$ cat src/rtl/exec_unit.sv
// ---------------------------------------------------------------------------
// exec_unit -- integer execute stage: single-cycle ALU plus an M-extension
// unit (two-cycle multiplier, 34-cycle restoring divider).
//
// Ports
//   CLK        rising-edge clock
//   RESET      synchronous active-high reset
//   IN_VALID   operation presented this cycle
//   IN_READY   block can accept an operation this cycle (only when idle)
//   ALU_CTRL   ALU operation code (ignored when MDU_EN=1)
//   MDU_EN     selects an M-extension operation coded by FUNC3
//   FUNC3      MUL/MULH/MULHSU/MULHU/DIV/DIVU/REM/REMU
//   DATA1      operand A (rs1)
//   DATA2      operand B (rs2 or immediate)
//   RESULT     registered result, held between OUT_VALID pulses
//   OUT_VALID  one-cycle pulse per accepted operation
//   ILLEGAL    pulses with OUT_VALID for an undefined ALU_CTRL code
// ---------------------------------------------------------------------------
module exec_unit (
    input  logic        CLK,
    input  logic        RESET,
    input  logic        IN_VALID,
    output logic        IN_READY,
    input  logic [3:0]  ALU_CTRL,
    input  logic        MDU_EN,
    input  logic [2:0]  FUNC3,
    input  logic [31:0] DATA1,
    input  logic [31:0] DATA2,
    output logic [31:0] RESULT,
    output logic        OUT_VALID,
    output logic        ILLEGAL
);

    localparam int DATA_W = 32;

    typedef enum logic [1:0] {S_IDLE, S_MUL, S_DIV, S_FIX} state_t;

    // Control registers (reset)
    state_t              state_q;
    logic [DATA_W-1:0]   result_q;
    logic                out_valid_q;
    logic                illegal_q;
    logic [4:0]          cnt_q;

    // Datapath registers (no reset)
    logic [1:0]          op_q;        // FUNC3[1:0] of the accepted M op
    logic [2*DATA_W-1:0] prod_q;
    logic [DATA_W-1:0]   dvsr_q;
    logic [DATA_W-1:0]   quo_q;       // dividend shifts out as quotient shifts in
    logic [DATA_W-1:0]   rem_q;
    logic                qneg_q;
    logic                rneg_q;
    logic                spec_q;      // divide-by-zero / overflow shortcut
    logic [DATA_W-1:0]   spec_val_q;

    function automatic logic [DATA_W-1:0] neg_if(input logic [DATA_W-1:0] v,
                                                 input logic neg);
        return neg ? (~v + 1'b1) : v;
    endfunction

    function automatic logic [DATA_W-1:0] magnitude(input logic [DATA_W-1:0] v,
                                                    input logic is_signed);
        return neg_if(v, is_signed & v[DATA_W-1]);
    endfunction

    logic accept;
    assign accept   = IN_VALID && (state_q == S_IDLE);
    assign IN_READY = (state_q == S_IDLE);

    // ---------------- ALU ----------------
    logic signed [DATA_W-1:0] a_s, b_s;
    logic [DATA_W-1:0]        alu_res_d;
    logic                     alu_ill_d;

    assign a_s = DATA1;
    assign b_s = DATA2;

    always_comb begin
        alu_res_d = '0;
        alu_ill_d = 1'b0;
        case (ALU_CTRL)
            4'b0000: alu_res_d = DATA1 & DATA2;
            4'b0001: alu_res_d = DATA1 | DATA2;
            4'b0010: alu_res_d = DATA1 + DATA2;
            4'b0011: alu_res_d = DATA1 - DATA2;
            4'b0100: alu_res_d = DATA1 << DATA2[4:0];
            4'b0101: alu_res_d = {{(DATA_W-1){1'b0}}, (a_s < b_s)};
            4'b0110: alu_res_d = {{(DATA_W-1){1'b0}}, (DATA1 < DATA2)};
            4'b0111: alu_res_d = DATA1 ^ DATA2;
            4'b1000: alu_res_d = DATA1 >> DATA2[4:0];
            4'b1001: alu_res_d = a_s >>> DATA2[4:0];
            default: alu_ill_d = 1'b1;
        endcase
    end

    // ---------------- Multiplier operands ----------------
    // Operands are extended to 64 bits according to signedness, so a single
    // 64-bit product yields the correct low and high halves for every variant.
    logic                       mul_a_sgn, mul_b_sgn;
    logic signed [2*DATA_W-1:0] mul_a, mul_b, prod_d;

    assign mul_a_sgn = (FUNC3[1:0] == 2'b01) || (FUNC3[1:0] == 2'b10);
    assign mul_b_sgn = (FUNC3[1:0] == 2'b01);
    assign mul_a     = {{DATA_W{mul_a_sgn & DATA1[DATA_W-1]}}, DATA1};
    assign mul_b     = {{DATA_W{mul_b_sgn & DATA2[DATA_W-1]}}, DATA2};
    assign prod_d    = mul_a * mul_b;

    // ---------------- Divider setup ----------------
    logic              div_sgn, div_rem, div_zero, div_ovf, div_spec;
    logic [DATA_W-1:0] spec_val_d;

    assign div_sgn  = ~FUNC3[0];
    assign div_rem  = FUNC3[1];
    assign div_zero = (DATA2 == '0);
    assign div_ovf  = div_sgn && (DATA1 == 32'h8000_0000) && (DATA2 == 32'hFFFF_FFFF);
    assign div_spec = div_zero || div_ovf;

    always_comb begin
        spec_val_d = '0;
        if (div_zero)
            spec_val_d = div_rem ? DATA1 : '1;
        else
            spec_val_d = div_rem ? '0 : 32'h8000_0000;
    end

    // ---------------- Restoring division step ----------------
    logic [DATA_W:0]   rem_shift, diff;
    logic [DATA_W-1:0] rem_d, quo_d;

    assign rem_shift = {rem_q, quo_q[DATA_W-1]};
    assign diff      = rem_shift - {1'b0, dvsr_q};
    assign rem_d     = diff[DATA_W] ? rem_shift[DATA_W-1:0] : diff[DATA_W-1:0];
    assign quo_d     = {quo_q[DATA_W-2:0], ~diff[DATA_W]};

    // ---------------- Result selection for MUL / FIX ----------------
    logic [DATA_W-1:0] mul_res_d, fix_res_d;

    assign mul_res_d = (op_q == 2'b00) ? prod_q[DATA_W-1:0] : prod_q[2*DATA_W-1:DATA_W];
    assign fix_res_d = spec_q  ? spec_val_q :
                       op_q[1] ? neg_if(rem_q, rneg_q) : neg_if(quo_q, qneg_q);

    // ---------------- Control FSM with registered outputs ----------------
    always_ff @(posedge CLK) begin
        if (RESET) begin
            state_q     <= S_IDLE;
            result_q    <= '0;
            out_valid_q <= 1'b0;
            illegal_q   <= 1'b0;
            cnt_q       <= '0;
        end else begin
            out_valid_q <= 1'b0;
            illegal_q   <= 1'b0;
            case (state_q)
                S_IDLE: begin
                    if (accept) begin
                        if (!MDU_EN) begin
                            result_q    <= alu_res_d;
                            out_valid_q <= 1'b1;
                            illegal_q   <= alu_ill_d;
                        end else if (!FUNC3[2]) begin
                            state_q <= S_MUL;
                        end else if (div_spec) begin
                            state_q <= S_FIX;
                        end else begin
                            state_q <= S_DIV;
                            cnt_q   <= '0;
                        end
                    end
                end
                S_MUL: begin
                    result_q    <= mul_res_d;
                    out_valid_q <= 1'b1;
                    state_q     <= S_IDLE;
                end
                S_DIV: begin
                    cnt_q <= cnt_q + 5'd1;
                    if (cnt_q == 5'd31)
                        state_q <= S_FIX;
                end
                S_FIX: begin
                    result_q    <= fix_res_d;
                    out_valid_q <= 1'b1;
                    state_q     <= S_IDLE;
                end
                default: state_q <= S_IDLE;
            endcase
        end
    end

    // ---------------- Datapath registers ----------------
    always_ff @(posedge CLK) begin
        if (accept && MDU_EN) begin
            op_q       <= FUNC3[1:0];
            prod_q     <= prod_d;
            dvsr_q     <= magnitude(DATA2, div_sgn);
            quo_q      <= magnitude(DATA1, div_sgn);
            rem_q      <= '0;
            qneg_q     <= div_sgn & (DATA1[DATA_W-1] ^ DATA2[DATA_W-1]);
            rneg_q     <= div_sgn & DATA1[DATA_W-1];
            spec_q     <= div_spec;
            spec_val_q <= spec_val_d;
        end else if (state_q == S_DIV) begin
            rem_q <= rem_d;
            quo_q <= quo_d;
        end
    end

    assign RESULT    = result_q;
    assign OUT_VALID = out_valid_q;
    assign ILLEGAL   = illegal_q;

endmodule

$ cat config.mk
export PLATFORM = asap7
export DESIGN_NAME = exec_unit
export DESIGN_NICKNAME = d
export VERILOG_FILES = /design/src/rtl/exec_unit.sv
export SDC_FILE = /design/constraint.sdc
export NUM_CORES = 2
export LEC_CHECK = 0
export BUFFER_PORTS_ARGS = -buffer_cell BUFx2_ASAP7_75t_R
export CORE_MARGIN = 2
export CORE_UTILIZATION = 25
export CORNER = TC
export DETAILED_ROUTE_END_ITERATION = 8
export GPL_TIMING_DRIVEN = 0
export PLACE_DENSITY = 0.46
export SLEW_MARGIN = 20
export SYNTH_ARGS = -nofsm -noshare
export SYNTH_HDL_FRONTEND = slang
export SYNTH_SLANG_ARGS = --single-unit
$ cat constraint.sdc
# times in ps, capacitances in fF
create_clock -name CLK -period 1470 [get_ports CLK]
set_input_delay 0 -clock CLK [delete_from_list [all_inputs] [get_ports CLK]]
set_output_delay 0 -clock CLK [all_outputs]
set_load 2 [all_outputs]
==> impl_results.rst <==
.. list-table::
   :header-rows: 1

   * - Metric
     - Value
   * - Run status
     - complete, no violations
   * - First-pass GRT wire length
     - between 50 and 60 mm
   * - Fin Hold WS
     - ~11 ps
   * - Number of nets still failing antenna checks after routing
     - 0
   * - RSZ-0062 raised after global routing
     - false
   * - Synth Flop Type
     - DFFHQNx1
   * - Net count, final
     - 9825
   * - Largest net degree at the start of global routing
     - 26
   * - Net count of the mapped netlist
     - between 9000 and 10000
   * - Cell type with the highest aggregate area in the netlist
     - FAx1
   * - Horizontal die dimension
     - approximately 64 um
   * - Clock input transition at the sequential cells of the worst setup and hold paths
     - around 17 ps
   * - Average cell area after synthesis
     - approximately 0.11 um2
   * - Warning count from the yosys run
     - 1
   * - Row Count
     - approximately 220
   * - Asr flop ratio synth
     - 0%
   * - Most used cell, CP
     - BUFx2
   * - Number of DRC violations after detailed-routing iteration 0
     - 1922
   * - Number of CTS-inserted buffers
     - 16
   * - Final weighted congestion in routability-driven placement
     - 0.6863
   * - Final instance area
     - approximately 950 um2
   * - Most used cells in the layout excluding fill and tap cells
     - INVx1 (2076), AND2x2 (1103), FAx1 (1013)
   * - First drt pass iteration count
     - 6
   * - Number of placed instances, taps included
     - around 9400
   * - Leading cell type in the layout, fill and taps excluded
     - INVx1
   * - Crit path arrival time
     - between 1500 and 2000 ps
   * - Clock tree buffer depth
     - 3
   * - Synth-to-Final Area Change
     - 4.136%
   * - Post-detailed-route wirelength per cell
     - ~4.3 um
   * - Number of vias after detailed routing
     - between 70000 and 80000
   * - Min-Delay Path Class
     - in -> reg
   * - Sum of net half-perimeters after detailed placement
     - approximately 35 mm
   * - Clock Sink Count
     - roughly 240
   * - Minimum clock period
     - 1440 ps
   * - Clock tree from TritonCTS
     - done
   * - Insertion delay of the later-clocked pin in the worst-skew pair
     - 81 ps
   * - Count of maximum capacitance violations
     - 0
   * - Die area
     - between 4000 and 5000 um2
   * - Ratio of routed vias to standard cells
     - between 8 and 9
   * - Cell at the root of the clock tree
     - BUFx16f
   * - Diodes inserted
     - 0
   * - Post-synth top area share
     - a little under a quarter
   * - Register bit total from synthesis
     - approximately 240
   * - Effective utilization at floorplan
     - roughly a quarter
   * - Post-Syn Area
     - 910.6 um2
   * - Biggest cell delay along the critical path
     - roughly 150 ps
   * - Layout cell share with drive strength beyond 1
     - between 30% and 40%
   * - Fmax achieved
     - 0.6946 GHz
   * - Cell area after placement
     - roughly 940 um2
   * - Number of remaining DRC errors
     - 0
   * - Overall Global Routing Usage
     - 11.49%
   * - Number of global-route vias before repair
     - just under 70000
   * - Number of library cell types mapped by synthesis
     - roughly 40
   * - Main area contributors after synthesis
     - FAx1 (23%), AND2x2 (11%), INVx1 (10%)
   * - Critical path class
     - in -> reg
   * - CP delay by family, top
     - buffers and inverters
   * - Wire length after detailed routing
     - a little over 40 mm
   * - CTS H-tree depth
     - 1
   * - CORE AREA
     - about 3600 um2
   * - Actual transition at the worst max-transition pin
     - around 240 ps
   * - Critical Path Fanout Max
     - 14
   * - Boundary Pins
     - 110
   * - Relative slew slack
     - between 20% and 30%
   * - Cell at the slowest stage of the critical path
     - FAx1
   * - Non-filler instance count after layout
     - 9415
   * - Capturing element type of the critical path
     - flip-flop
   * - Remaining Overflow, GRT
     - 0
   * - Count of buffers from port buffering
     - 82
   * - Gates resized, CTS repair
     - 0
   * - Worst EP required
     - between 1500 and 2000 ps
   * - Number of max-slew violations in the final report
     - 0
   * - Filler instances
     - between 15000 and 20000
   * - Final critical-path share of the clock period
     - between 90% and 100%
   * - Nature of the critical path startpoint
     - input port
   * - Buffers plus inverters on the worst setup path
     - 14
   * - Y dimension of the die
     - approximately 64 um
   * - Hold Vio Cnt, Final
     - 0
   * - Clock Skew
     - between 9 and 10 ps
   * - Syn Inst Count
     - roughly 8600
   * - Register area share after synthesis
     - 7.621%
   * - Endpoints failing setup
     - 0
cell type report:
| class | count | area (um2) | area share (%) |
|---|---|---|---|
| Multi-Input combinational cell | 5730 | 709.3 | 74.80 |
| Inverter | 2077 | 90.86 | 9.582 |
| Sequential cell | 238 | 69.40 | 7.318 |
| Buffer | 563 | 41.07 | 4.331 |
| Tap cell | 668 | 19.48 | 2.054 |
| Clock buffer | 23 | 8.690 | 0.9163 |
| Timing Repair Buffer | 111 | 8.209 | 0.8656 |
| Clock inverter | 5 | 1.268 | 0.1338 |
synthesized netlist by cell type (8+ instances only):
cell      instances
AOI221x1          9
OAI21x1          88
OR5x1            12
AO32x1           67
XNOR2x2         477
AOI21x1          59
OA21x2          332
OR2x2           136
OR3x1           151
NOR3x1            9
INVx1          2077
AND3x1          169
AOI211x1         15
AO221x1          59
XOR2x2          162
BUFx2           561
OA222x2           8
AND5x1           16
DFFHQNx1        238
OR4x1            32
OA22x2           30
OAI22x1          36
AO22x1           14
AO21x1          589
AND2x2         1103
AND4x1           49
NAND2x1         405
FAx1           1013
MAJx2           199
OA211x2         217
NOR2x1          240
OA31x2            8
per-stage QoR:
stage / setup TNS (ps) / setup WS, ps / utilization, %
2_1_floorplan: 0 / 295.1 / -
3_5_place_dp: -73.46 / -39.66 / 25.92
3_3_place_gp: -442.7 / -66.68 / 25.91
4_1_cts: 0 / 50.20 / 26.24
6_report: 0 / 30.30 / 26.25
5_1_grt: 0 / 1.136 / 26.25
cells by family after synthesis:
| family | Yosys count | share of synthesized area (%) |
|---|---|---|
| simple gates | 2325 | 22.65 |
| fa+ha+maj | 1212 | 25.57 |
| flops | 238 | 7.621 |
| xor+xnor | 639 | 11.25 |
| compound gates | 1554 | 18.42 |
| buf+inv | 2640 | 14.49 |
routing by layer:
metal | vias up | part of all wire, % | track usage, % | wire length [um]
M1 | 24430 | - | - | -
M2 | 46830 | 34 | 24.53 | 13760
M3 | 7265 | 45 | 22.09 | 18570
M4 | 759 | 16 | 6.451 | 6608
M5 | 44 | 4.6 | 3.112 | 1874
M6 | 10 | 0.13 | 0.09049 | 52
M7 | - | 0.12 | 0.1103 | 49
worst paths after layout:
| path | to | slack, ps | depth (start not counted) | startpoint |
|---|---|---|---|---|
| max | prod_q[63] | 30 | 32 | DATA1[31] |
| max reg2reg | rem_q[10] | 754 | 17 | quo_q[31] |
| min reg2reg | prod_q[6] | 56 | 1 | prod_q[6] |
| min | state_q[0] | 11 | 5 | FUNC3[2] |
worst min-delay path: cells and delay by family:
kind	cells	cell delay, ps
compound gates	2	60
buf+inv	3	42
sequential cells by signal (all words and copies together) (netlist names):
name and count:
spec_q 1, dvsr_q 32, cnt_q 5, spec_val_q 32
quo_q 32, rem_q 32, OUT_VALID 1, rneg_q 1
state_q 2, ILLEGAL 1, qneg_q 1, op_q 2
prod_q 64, RESULT 32
timing repair:
item / 4_1_cts / 5_1_grt
endpoints found under the hold margin: 30 / 0
setup buffers: 0 / 3
hold buffers: 20 / 0
setup endpoints to repair: 0 / 1
Power is left out: the tool's default activity adds up to more than one toggle a clock period on the data nets, which glitch-free logic cannot reach.
